==> config.mk <==
export PLATFORM = asap7
export DESIGN_NAME = jericalla_multiciclo_flat
export DESIGN_NICKNAME = d
export VERILOG_FILES = /design/src/rtl/jericalla_pkg.sv /design/src/rtl/jericalla_multiciclo_if.sv /design/src/rtl/banco_de_registros_param.sv /design/src/rtl/jericalla_multiciclo.sv /design/src/flat_wrapper.sv
export SDC_FILE = /design/constraint.sdc
export NUM_CORES = 2
export LEC_CHECK = 0
export ABC_AREA = 1
export BUFFER_PORTS_ARGS = -buffer_cell BUFx2_ASAP7_75t_R
export CAP_MARGIN = 10
export CORE_ASPECT_RATIO = 2
export CORE_MARGIN = 2
export CORE_UTILIZATION = 35
export CORNER = TC
export CTS_CLUSTER_SIZE = 12
export DETAILED_ROUTE_END_ITERATION = 10
export PLACE_DENSITY = 0.51
export REMOVE_ABC_BUFFERS = 1
export SYNTH_ARGS = -nofsm -noshare
export SYNTH_HDL_FRONTEND = slang
export SYNTH_HIERARCHICAL = 1
export SYNTH_MINIMUM_KEEP_SIZE = 0
export SYNTH_SLANG_ARGS = --single-unit
==> constraint.sdc <==
# times in ps, capacitances in fF
create_clock -name clk -period 1180 [get_ports clk]
set_input_delay 354 -clock clk [delete_from_list [all_inputs] [get_ports clk]]
set_output_delay 354 -clock clk [all_outputs]
set_load 5 [all_outputs]
==> src/rtl/jericalla_pkg.sv <==
// rtl/jericalla_pkg.sv - shared opcodes, FSM encoding and instruction field offsets
package jericalla_pkg;

   localparam logic [3:0] OP_NOP = 4'b0000;
   localparam logic [3:0] OP_ADD = 4'b0010;
   localparam logic [3:0] OP_SUB = 4'b0011;
   localparam logic [3:0] OP_SLT = 4'b0100;
   localparam logic [3:0] OP_LW  = 4'b0101;
   localparam logic [3:0] OP_SW  = 4'b0110;
   localparam logic [3:0] OP_AND = 4'b0111;
   localparam logic [3:0] OP_OR  = 4'b1000;

   typedef enum logic [2:0] {
      S_IDLE   = 3'd0,
      S_DECODE = 3'd1,
      S_EXEC   = 3'd2,
      S_MEM    = 3'd3,
      S_WB     = 3'd4
   } state_t;

   // Instruction layout is {op, rd, rs, rt}, MSB first.
   localparam int RT_LSB = 0;

   function automatic int rs_lsb(input int reg_aw);
      return reg_aw;
   endfunction

   function automatic int rd_lsb(input int reg_aw);
      return 2 * reg_aw;
   endfunction

   function automatic int op_lsb(input int reg_aw);
      return 3 * reg_aw;
   endfunction

endpackage

==> src/rtl/jericalla_multiciclo_if.sv <==
// rtl/jericalla_multiciclo_if.sv - instruction handshake and observation bus
interface jericalla_multiciclo_if #(
   parameter int DATA_W = 32,
   parameter int REG_AW = 5,
   parameter int OP_W   = 4
);
   localparam int INSTR_W = OP_W + 3 * REG_AW;

   logic [INSTR_W-1:0] instruction;
   logic               instr_valid;
   logic               instr_ready;
   logic [DATA_W-1:0]  data_out;
   logic               zf;
   logic               done;
   logic               err;

   modport master (
      output instruction, instr_valid,
      input  instr_ready, data_out, zf, done, err
   );

   modport slave (
      input  instruction, instr_valid,
      output instr_ready, data_out, zf, done, err
   );
endinterface

==> src/rtl/banco_de_registros_param.sv <==
// rtl/banco_de_registros_param.sv - register bank, two async read ports, one sync write port
module banco_de_registros_param #(
   parameter int DATA_W = 32,
   parameter int REG_AW = 5
) (
   input  logic              clk,
   input  logic              we,
   input  logic [REG_AW-1:0] waddr,
   input  logic [DATA_W-1:0] wdata,
   input  logic [REG_AW-1:0] raddr_a,
   input  logic [REG_AW-1:0] raddr_b,
   output logic [DATA_W-1:0] rdata_a,
   output logic [DATA_W-1:0] rdata_b
);
   // Contents are never reset; R0 is an ordinary register.
   logic [DATA_W-1:0] mem [2**REG_AW];

   always_ff @(posedge clk) begin
      if (we) begin
         mem[waddr] <= wdata;
      end
   end

   assign rdata_a = mem[raddr_a];
   assign rdata_b = mem[raddr_b];
endmodule

==> src/rtl/jericalla_multiciclo.sv <==
// rtl/jericalla_multiciclo.sv - multi-cycle decode/exec/mem/wb datapath with handshake
module jericalla_multiciclo
   import jericalla_pkg::*;
#(
   parameter int DATA_W = 32,
   parameter int REG_AW = 5,
   parameter int RAM_AW = 5,
   parameter int OP_W   = 4
) (
   input logic               clk,
   input logic               reset,
   jericalla_multiciclo_if.slave bus
);
   localparam int INSTR_W = OP_W + 3 * REG_AW;
   localparam int RS_LSB  = rs_lsb(REG_AW);
   localparam int RD_LSB  = rd_lsb(REG_AW);
   localparam int OP_LSB  = op_lsb(REG_AW);

   state_t             state;
   logic [INSTR_W-1:0] instr_q;
   logic [DATA_W-1:0]  a_q, b_q, res_q, data_out_q;
   logic [RAM_AW-1:0]  addr_q;
   logic               zf_q, done_q, err_q, ready_q;

   logic [DATA_W-1:0]  ram [2**RAM_AW];
   logic [OP_W-1:0]    op, op_in;
   logic [REG_AW-1:0]  rd, rs, rt;
   logic [DATA_W-1:0]  rdata_s, rdata_t, alu;
   logic               bank_we, ram_we, is_mem_op, is_sw;

   function automatic logic is_legal(input logic [OP_W-1:0] o);
      case (o)
         OP_W'(OP_NOP), OP_W'(OP_ADD), OP_W'(OP_SUB), OP_W'(OP_SLT),
         OP_W'(OP_LW),  OP_W'(OP_SW),  OP_W'(OP_AND), OP_W'(OP_OR): return 1'b1;
         default: return 1'b0;
      endcase
   endfunction

   assign op        = instr_q[OP_LSB +: OP_W];
   assign rd        = instr_q[RD_LSB +: REG_AW];
   assign rs        = instr_q[RS_LSB +: REG_AW];
   assign rt        = instr_q[RT_LSB +: REG_AW];
   assign op_in     = bus.instruction[OP_LSB +: OP_W];
   assign is_sw     = (op == OP_W'(OP_SW));
   assign is_mem_op = is_sw || (op == OP_W'(OP_LW));

   // Write enables derive from the async-reset state, so a reset aborts any pending write.
   assign bank_we = (state == S_WB);
   assign ram_we  = (state == S_MEM) && is_sw;

   banco_de_registros_param #(
      .DATA_W (DATA_W),
      .REG_AW (REG_AW)
   ) u_bank (
      .clk     (clk),
      .we      (bank_we),
      .waddr   (rd),
      .wdata   (res_q),
      .raddr_a (rs),
      .raddr_b (rt),
      .rdata_a (rdata_s),
      .rdata_b (rdata_t)
   );

   always_comb begin
      alu = '0;
      case (op)
         OP_W'(OP_ADD): alu = a_q + b_q;
         OP_W'(OP_SUB): alu = a_q - b_q;
         OP_W'(OP_SLT): alu = {{(DATA_W-1){1'b0}}, (a_q < b_q)};
         OP_W'(OP_AND): alu = a_q & b_q;
         OP_W'(OP_OR):  alu = a_q | b_q;
         default:       alu = '0;
      endcase
   end

   always_ff @(posedge clk) begin
      if (ram_we) begin
         ram[addr_q] <= a_q;
      end
   end

   // done is raised on the edge entering the final state so it is high during that state.
   always_ff @(posedge clk or negedge reset) begin
      if (!reset) begin
         state      <= S_IDLE;
         instr_q    <= '0;
         a_q        <= '0;
         b_q        <= '0;
         res_q      <= '0;
         addr_q     <= '0;
         data_out_q <= '0;
         zf_q       <= 1'b0;
         done_q     <= 1'b0;
         err_q      <= 1'b0;
         ready_q    <= 1'b1;
      end else begin
         case (state)
            S_IDLE: begin
               if (bus.instr_valid && ready_q) begin
                  instr_q <= bus.instruction;
                  ready_q <= 1'b0;
                  done_q  <= (op_in == OP_W'(OP_NOP)) || !is_legal(op_in);
                  err_q   <= !is_legal(op_in);
                  state   <= S_DECODE;
               end
            end
            S_DECODE: begin
               a_q <= rdata_s;
               b_q <= rdata_t;
               if (done_q) begin
                  done_q  <= 1'b0;
                  err_q   <= 1'b0;
                  ready_q <= 1'b1;
                  state   <= S_IDLE;
               end else begin
                  state <= S_EXEC;
               end
            end
            S_EXEC: begin
               if (is_mem_op) begin
                  addr_q <= b_q[RAM_AW-1:0];
                  done_q <= is_sw;
                  state  <= S_MEM;
               end else begin
                  res_q  <= alu;
                  zf_q   <= (alu == '0);
                  done_q <= 1'b1;
                  state  <= S_WB;
               end
            end
            S_MEM: begin
               if (is_sw) begin
                  data_out_q <= a_q;
                  done_q     <= 1'b0;
                  ready_q    <= 1'b1;
                  state      <= S_IDLE;
               end else begin
                  res_q  <= ram[addr_q];
                  done_q <= 1'b1;
                  state  <= S_WB;
               end
            end
            S_WB: begin
               data_out_q <= res_q;
               done_q     <= 1'b0;
               ready_q    <= 1'b1;
               state      <= S_IDLE;
            end
            default: state <= S_IDLE;
         endcase
      end
   end

   assign bus.instr_ready = ready_q;
   assign bus.data_out    = data_out_q;
   assign bus.zf          = zf_q;
   assign bus.done        = done_q;
   assign bus.err         = err_q;
endmodule

==> src/flat_wrapper.sv <==
// flat-port wrapper written by rule: the top's interface ports become plain ports
module jericalla_multiciclo_flat import jericalla_pkg::*;
#(
   parameter int DATA_W = 32,
   parameter int REG_AW = 5,
   parameter int RAM_AW = 5,
   parameter int OP_W   = 4
)
  (clk, reset, bus_instruction, bus_instr_valid, bus_instr_ready, bus_data_out, bus_zf, bus_done, bus_err);
  jericalla_multiciclo_if #(.DATA_W(DATA_W), .REG_AW(REG_AW), .OP_W(OP_W)) bus_i ();
  input logic clk;
  input logic reset;
  input wire logic [$bits(bus_i.instruction)-1:0] bus_instruction;
  input wire logic [$bits(bus_i.instr_valid)-1:0] bus_instr_valid;
  output wire logic [$bits(bus_i.instr_ready)-1:0] bus_instr_ready;
  output wire logic [$bits(bus_i.data_out)-1:0] bus_data_out;
  output wire logic [$bits(bus_i.zf)-1:0] bus_zf;
  output wire logic [$bits(bus_i.done)-1:0] bus_done;
  output wire logic [$bits(bus_i.err)-1:0] bus_err;
  assign bus_i.instruction = bus_instruction;
  assign bus_i.instr_valid = bus_instr_valid;
  assign bus_instr_ready = bus_i.instr_ready;
  assign bus_data_out = bus_i.data_out;
  assign bus_zf = bus_i.zf;
  assign bus_done = bus_i.done;
  assign bus_err = bus_i.err;
  jericalla_multiciclo #(.DATA_W(DATA_W), .REG_AW(REG_AW), .RAM_AW(RAM_AW), .OP_W(OP_W)) u_core (.clk(clk), .reset(reset), .bus(bus_i));
endmodule
==> asap7_excerpts/config.mk <==
# Excerpt of asap7/config.mk
# The design's config.mk overrides what is set with ?=.
export DONT_USE_CELLS          = *x1p*_ASAP7* *xp*_ASAP7*
export DONT_USE_CELLS          += SDF* ICG*
export IO_PLACER_H             ?= M4
export IO_PLACER_V             ?= M5
export PLACE_DENSITY ?= 0.60
export MIN_ROUTING_LAYER       ?= M2
export MIN_CLK_ROUTING_LAYER   ?= M4
export MAX_ROUTING_LAYER       ?= M7
==> asap7_excerpts/tech.lef <==
# Excerpt of asap7/lef/asap7_tech_1x_201209.lef
LAYER M2
  TYPE ROUTING ;
  DIRECTION HORIZONTAL ;
  WIDTH 0.018 ;
  PITCH 0.045 0.036 ;
END M2
LAYER M3
  TYPE ROUTING ;
  DIRECTION VERTICAL ;
  PITCH 0.036 ;
  WIDTH 0.018 ;
END M3
LAYER M4
  TYPE ROUTING ;
  DIRECTION HORIZONTAL ;
  PITCH 0.048 ;
  WIDTH 0.024 ;
END M4
LAYER M5
  TYPE ROUTING ;
  DIRECTION VERTICAL ;
  PITCH 0.048 ;
  WIDTH 0.024 ;
END M5
LAYER M6
  TYPE ROUTING ;
  DIRECTION HORIZONTAL ;
  PITCH 0.064 ;
  WIDTH 0.032 ;
END M6
LAYER M7
  TYPE ROUTING ;
  DIRECTION VERTICAL ;
  PITCH 0.064 ;
  WIDTH 0.032 ;
  TYPE ROUTING ;
  DIRECTION VERTICAL ;
END M7
# Excerpt of asap7/lef/asap7sc7p5t_28_R_1x_220121a.lef
SITE asap7sc7p5t
  CLASS CORE ;
  SIZE 0.054 BY 0.270 ;
END asap7sc7p5t
==> asap7_excerpts/setRC.tcl <==
# Excerpt of asap7/setRC.tcl
# Resistance in kohm and capacitance in fF, per um of wire. Final timing uses extracted values instead.
set_layer_rc -layer M2 -resistance 4.62311E-02 -capacitance 1.84542E-01
set_layer_rc -layer M3 -resistance 3.63251E-02 -capacitance 1.53955E-01
set_layer_rc -layer M4 -resistance 2.03083E-02 -capacitance 1.89434E-01
set_layer_rc -layer M5 -resistance 1.93005E-02 -capacitance 1.71593E-01
set_layer_rc -layer M6 -resistance 1.18619E-02 -capacitance 1.76146E-01
set_layer_rc -layer M7 -resistance 1.25311E-02 -capacitance 1.47030E-01
set_wire_rc -signal -resistance 3.23151E-02 -capacitance 1.73323E-01
set_wire_rc -clock -resistance 5.13971E-02 -capacitance 1.44549E-01
==> asap7_excerpts/cells.lib <==
/* An excerpt, not the whole library; the values are those that the flow read. Cells: for some kinds
   of gate, the type with the most total area after synthesis. It also covers part of the worst
   setup path after synthesis. Some of that path's arcs have their delay table, in full. All files
   have the units and conditions of the first. Other cells, attributes and tables are omitted. */
/* asap7/lib/NLDM/asap7sc7p5t_AO_RVT_TT_nldm_211120.lib.gz */
library (asap7sc7p5t_AO_RVT_TT_nldm_211120) {
  delay_model : table_lookup;
  capacitive_load_unit (1,ff);
  leakage_power_unit : "1pW";
  time_unit : "1ps";
  voltage_unit : "1V";
  input_threshold_pct_fall : 50;
  input_threshold_pct_rise : 50;
  nom_temperature : 25;
  nom_voltage : 0.7;
  output_threshold_pct_fall : 50;
  output_threshold_pct_rise : 50;
  slew_lower_threshold_pct_fall : 10;
  slew_lower_threshold_pct_rise : 10;
  slew_upper_threshold_pct_fall : 90;
  slew_upper_threshold_pct_rise : 90;
  operating_conditions (PVT_0P7V_25C) {
    process : 1;
    temperature : 25;
    voltage : 0.7;
  }
  lu_table_template (delay_template_7x7_x1) {
    variable_1 : input_net_transition;
    variable_2 : total_output_net_capacitance;
  }
  cell (AO21x1_ASAP7_75t_R) {
    area : 0.08748;
    leakage_power () {
      value : 121.333;
    }
    pin (Y) {
      direction : output;
      function : "(A1 * A2) + (B)";
      timing () {
        related_pin : "A2";
        timing_sense : positive_unate;
        timing_type : combinational;
        cell_rise (delay_template_7x7_x1) {
          index_1 ("5, 10, 20, 40, 80, 160, 320");
          index_2 ("0.72, 1.44, 2.88, 5.76, 11.52, 23.04, 46.08");
          values ( \
            "16.8038, 20.1051, 26.1078, 37.6107, 60.3662, 105.754, 196.461", \
            "18.3292, 21.6238, 27.6304, 39.1432, 61.905, 107.305, 198.041", \
            "21.2231, 24.5057, 30.5382, 42.0399, 64.8235, 110.225, 200.943", \
            "25.2341, 28.6033, 34.7902, 46.37, 69.168, 114.581, 205.303", \
            "30.7877, 34.2057, 40.339, 51.9906, 75.0325, 120.461, 211.18", \
            "38.0617, 41.5957, 47.7751, 59.34, 82.2048, 127.989, 218.891", \
            "47.2921, 51.3045, 57.6855, 69.2553, 92.0466, 137.555, 229.176" \
          );
        }
      }
    }
    pin (A1) {
      direction : input;
      capacitance : 0.556025;
    }
    pin (A2) {
      direction : input;
      capacitance : 0.57002;
    }
    pin (B) {
      direction : input;
      capacitance : 0.570737;
    }
  }
}
/* asap7/lib/NLDM/asap7sc7p5t_SEQ_RVT_TT_nldm_220123.lib */
library (asap7sc7p5t_SEQ_RVT_TT_nldm_220123) {
  cell (DFFHQNx1_ASAP7_75t_R) {
    area : 0.2916;
    leakage_power () {
      value : 229.737;
    }
    pin (QN) {
      direction : output;
      function : "IQN";
    }
    pin (CLK) {
      direction : input;
      capacitance : 0.474736;
    }
    pin (D) {
      direction : input;
      capacitance : 0.558822;
    }
    ff (IQN,IQNN) {
      clocked_on : "CLK";
      next_state : "!D";
    }
  }
}
/* asap7/lib/NLDM/asap7sc7p5t_SIMPLE_RVT_TT_nldm_211120.lib.gz */
library (asap7sc7p5t_SIMPLE_RVT_TT_nldm_211120) {
  lu_table_template (delay_template_7x7_x1) {
    variable_1 : input_net_transition;
    variable_2 : total_output_net_capacitance;
  }
  cell (AND3x1_ASAP7_75t_R) {
    area : 0.08748;
    pin (Y) {
      direction : output;
      function : "(A * B * C)";
      timing () {
        related_pin : "C";
        timing_sense : positive_unate;
        timing_type : combinational;
        cell_rise (delay_template_7x7_x1) {
          index_1 ("5, 10, 20, 40, 80, 160, 320");
          index_2 ("0.72, 1.44, 2.88, 5.76, 11.52, 23.04, 46.08");
          values ( \
            "23.3016, 27.0503, 33.5195, 45.324, 68.1895, 113.614, 204.341", \
            "24.2844, 28.0267, 34.4878, 46.3021, 69.1707, 114.61, 205.326", \
            "26.0358, 29.7683, 36.2138, 48.0218, 70.8849, 116.319, 207.043", \
            "28.9377, 32.7618, 39.3041, 51.1692, 74.0579, 119.489, 210.214", \
            "33.3822, 37.2865, 43.9505, 56.0574, 79.0223, 124.483, 215.224", \
            "39.6781, 43.7865, 50.6245, 62.7533, 85.8418, 131.498, 222.377", \
            "48.1156, 52.6303, 59.9047, 72.4038, 95.6326, 141.312, 232.267" \
          );
        }
      }
    }
    pin (A) {
      direction : input;
      capacitance : 0.589755;
    }
    pin (B) {
      direction : input;
      capacitance : 0.553015;
    }
    pin (C) {
      direction : input;
      capacitance : 0.55229;
    }
  }
  cell (NAND2x1_ASAP7_75t_R) {
    area : 0.08748;
    leakage_power () {
      value : 91.2355;
    }
    pin (Y) {
      direction : output;
      function : "(!A) + (!B)";
    }
    pin (A) {
      direction : input;
      capacitance : 0.990183;
    }
    pin (B) {
      direction : input;
      capacitance : 0.990331;
    }
  }
  cell (NOR2x1_ASAP7_75t_R) {
    area : 0.08748;
    leakage_power () {
      value : 82.0628;
    }
    pin (Y) {
      direction : output;
      function : "(!A * !B)";
    }
    pin (A) {
      direction : input;
      capacitance : 1.00136;
    }
    pin (B) {
      direction : input;
      capacitance : 1.01718;
    }
  }
}
# ---- Use of the excerpt's cells after synthesis
# lib_cell n area_um2
set synth_cells_by_type {}
lappend synth_cells_by_type {DFFHQNx1 2048 597.197}
lappend synth_cells_by_type {NOR2x1 2412 211.002}
lappend synth_cells_by_type {AO21x1 2252 197.005}
lappend synth_cells_by_type {NAND2x1 2137 186.945}
lappend synth_cells_by_type {AND3x1 91 7.961}
lappend synth_cells_by_type {{types not in the excerpt (42)} 7161 665.081}
lappend synth_cells_by_type {{all cells} 16101 1865.190}

# ---- Slew, load and delay along the worst setup path after synthesis
# No wires, ideal clock.
dict set report synth_launch {
  path_kind {in2reg}
  input_arrival_ps 354.0
}
# lib_cell pins edges input_slew_ps fanout load_cap_fF arc_delay_ps t_out_ps
set synth_arcs {}
lappend synth_arcs {AND3x1 {C -> Y} {rise -> rise} 0.0 4 2.22 29.6 383.6}
lappend synth_arcs {BUFx2 {A -> Y} {rise -> rise} 26.3 10 9.69 41.2 424.8}
lappend synth_arcs {BUFx2 {A -> Y} {rise -> rise} 46.0 10 5.70 38.1 462.9}
lappend synth_arcs {AO21x1 {A2 -> Y} {rise -> rise} 29.3 1 0.56 22.4 485.2}
dict set report synth_path_end {
  arrival_time_ps 485.2
  t_required_ps 1160.8
  setup_slack_ps 675.6
}

==> flow_summary.toml <==
[outcome]
status = "complete, but fails checks"
violations = "max-slew violations"

[clocking]
post_cts_resized = 0
h-tree-depth = 4
cts_tree = "built"
clk_pin_slew_worst_paths_ps = 13
cts_setup_buffers = 0
clk_latency_ps = 146
clock-sinks = 2207
ctsHoldBuffers = 0
clock_path_buffers = 4
numCtsBuffers = 205
ctsRootBufferMaster = "BUFx24"

[synthesis]
async_flop_share_pct = 7.20
synth.top_cell.area_share_pct = 32.0
ys.flop_type = "DFFHQNx1"
avgSynthCellArea_um2 = 0.116
ys_warn_count = 34
yosys.area.top_type = "DFFHQNx1"
seq_area_frac_synth_pct = 35.2
synth_cell_type_count = 47
synth_cells = 16100
synthTopCellsByArea = "DFFHQNx1, NOR2x1, AO21x1"
ys_ff_latch = 2207
syn-cell-area_mm2 = 0.00187

[layout]
layout.nets = 15600
drive_gt1_share_pct = 7.42
final_cell_mix = "NOR2x1, INVx1, AO21x1"
syn2layout_area_growth_pct = 4.17
stdcell_count = 16800
diodes = 0
layout_commonest_cell = "NOR2x1"
n_fill_cell = 26600

[setup_path]
startpoint_type = "flop"
startpoint = "u_core/instr_q[5]"
path_delay_family = "buffers and inverters"
max_stage_delay_ps = 76
worstSetupEndpointType = "flop"
cpMaxStageDelayCell = "BUFx3"
cp_cell_sequence = "INVx4 -> BUFx10 -> BUFx24 -> BUFx3 -> BUFx3 -> AND2x2 -> NOR2x1 -> OAI21x1 -> AOI21x1 -> OAI21x1 -> NAND2x1 -> AND3x1 -> AO21x1"
r2r_setup_slack_ps = 475
endpoint = "u_core/a_q[7]"
crit-reg2reg-capture = "u_core/a_q[7]"
timing.rr.start = "u_core/instr_q[5]"
r2r_cells = 13
cp_data_arrival_time_ps = 820
cp.depth = 13
critPathBufInv = 5
critical_path.max_fanout = 60
required_ps = 1295
crit_type = "reg -> reg"

[drt]
drtIter0Drc = 2332
wl_per_cell_um = 3.50
dr_wl_m4_um = 2970
post-route-drc-count = 0
wl_um = 58700
first_pass_iters = 4
vias = 133000
ant_nets = 0
viasPerCell = 7.95
wl_m2_um = 19900
wl_m3_um = 34100

[floorplan]
die_h_um = 107
ios = 58
rows = 381
start_util_pct = 35.2
dieArea_mm2 = 0.00596
die_w_um = 55.6
coreArea_mm2 = 0.00530

[pwr]
seq_power_share_pct = 27.9
pwr-share-clk_pct = 30.0
combPwrFrac_pct = 42.1
p_int_mw = 5.08
p_sw_share_pct = 44.1
p_switching_mw = 4.02
power_density_mw_per_mm2 = 4690
p_total_mw = 9.11
vdd_drop_max_v = 0.00241
power.leakage_nw = 1820

[sta]
setup_viol = 0
fin_crit_ps = 705
maxSlewHeadroom_pct = -6.04
hold_ws_ps = 57.8
skew_ps = 16.2
rsz0062_at_grt = "no"
timing.fmax_ghz = 1.42
tightest_slew_ps = 339
timing.final.crit_share_pct = 59.8
finalHoldViolCount = 0
drv_slew = 31

[hold_path]
holdPathStages = 1
hp-class = "reg -> reg"

[placement]
gp_congestion = 0.591
dp_cells = 16500
dp_hpwl_um = 38000
port-buffer-count = 57

[global_route]
grt_pass1_wl_um = 80500
grt_pass1_vias = 115000
overflow = 0
grt_max_degree = 112
grt_usage_pct = 11.4

[run]
max_cap_violations = 0
==> Yosys cell counts, drive strengths merged, types with 24 or more instances <==
cell type and n:
NOR2 2417, INV 2380, AO21 2252, NAND2 2177
DFFHQN 2048, AOI21 1307, BUF 1277, OAI21 902
AO22 416, OA21 195, AND2 160, DFFASRHQN 159
AO221 134, AND3 91, OR5 29, OAI22 24
XOR2 24
==> worst reg2reg max path: cells and delay by family (launching register included) <==
family / cells / stage delay [ps]
DFF: 1 / 70
AOI/OAI and AO/OA: 4 / 64
and+or+nand+nor: 4 / 119
buffers and inverters: 5 / 428
==> cell families after synthesis <==
| kind of cell | share of synthesized area [%] |
|---|---|
| AO/OA/AOI/OAI | 30.0 |
| XOR/XNOR | 0.388 |
| AND/OR/NAND/NOR | 23.3 |
| other | 0.00235 |
| adder cells (fa/ha/maj) | 0.0180 |
| buffers and inverters | 11.1 |
| flip-flops | 35.2 |
==> per-stage QoR <==
stage	util, %	setup slack (ps)	setup TNS, ps	area, µm²
2_1_floorplan	-	-7327	-420971	1770
3_3_place_gp	34.8	520	0	1840
3_5_place_dp	34.8	518	0	1840
4_1_cts	36.7	490	0	1940
5_1_grt	36.7	483	0	1940
6_report	36.7	475	0	1940
==> layer usage <==
metal	GRT usage (%)	vias to the layer above	part of all wire, %
M7	0.0392	-	0.051
M4	1.18	665	5.1
M5	2.19	6	2.9
M6	0	6	0.0017
M3	28.5	5253	58
M2	22.1	77700	34
M1	-	49700	-
==> worst min-delay path by stage <==
| stage | start | to |
|---|---|---|
| 2_1_floorplan | u_core/res_q[22] | u_core/res_q[22] |
| 6_report | u_core/res_q[7] | u_core/res_q[7] |
| 5_1_grt | u_core/res_q[7] | u_core/res_q[7] |
| 4_1_cts | u_core/res_q[7] | u_core/res_q[7] |
| 3_3_place_gp | u_core/res_q[7] | u_core/res_q[7] |
| 3_5_place_dp | u_core/res_q[7] | u_core/res_q[7] |
==> registers in the layout, summed over array words and instances, names as in the netlist <==
name	flops
u_core/ram	1024
u_core/u_bank/mem	1024
u_core/a_q	32
u_core/b_q	32
u_core/bus.data_out	32
u_core/res_q	32
u_core/instr_q	19
u_core/addr_q	5
u_core/state	3
u_core/bus.done	1
u_core/bus.err	1
u_core/bus.instr_ready	1
u_core/bus.zf	1
==> power groups by stage <==
stage / clock network [mW] / logic [mW] / registers (mW)
2_1_floorplan: 0 / 2.68 / 2.74
3_3_place_gp: 0 / 3.79 / 2.60
3_5_place_dp: 0 / 3.81 / 2.60
4_1_cts: 2.76 / 3.82 / 2.54
5_1_grt: 2.83 / 3.95 / 2.54
6_report: 2.73 / 3.84 / 2.54
==> final cells by class <==
type,instances,area (µm²),share of cell area [%]
Clock buffer,271,95.6,4.92
Clock inverter,7,2.19,0.113
Inverter,2380,106,5.44
Multi-Input combinational cell,10200,1000,51.5
Sequential cell,2207,657,33.8
Tap cell,1145,33.4,1.72
Tie cell,159,6.95,0.358
Timing Repair Buffer,378,40.2,2.07
(Power assumes the default switching activity.)
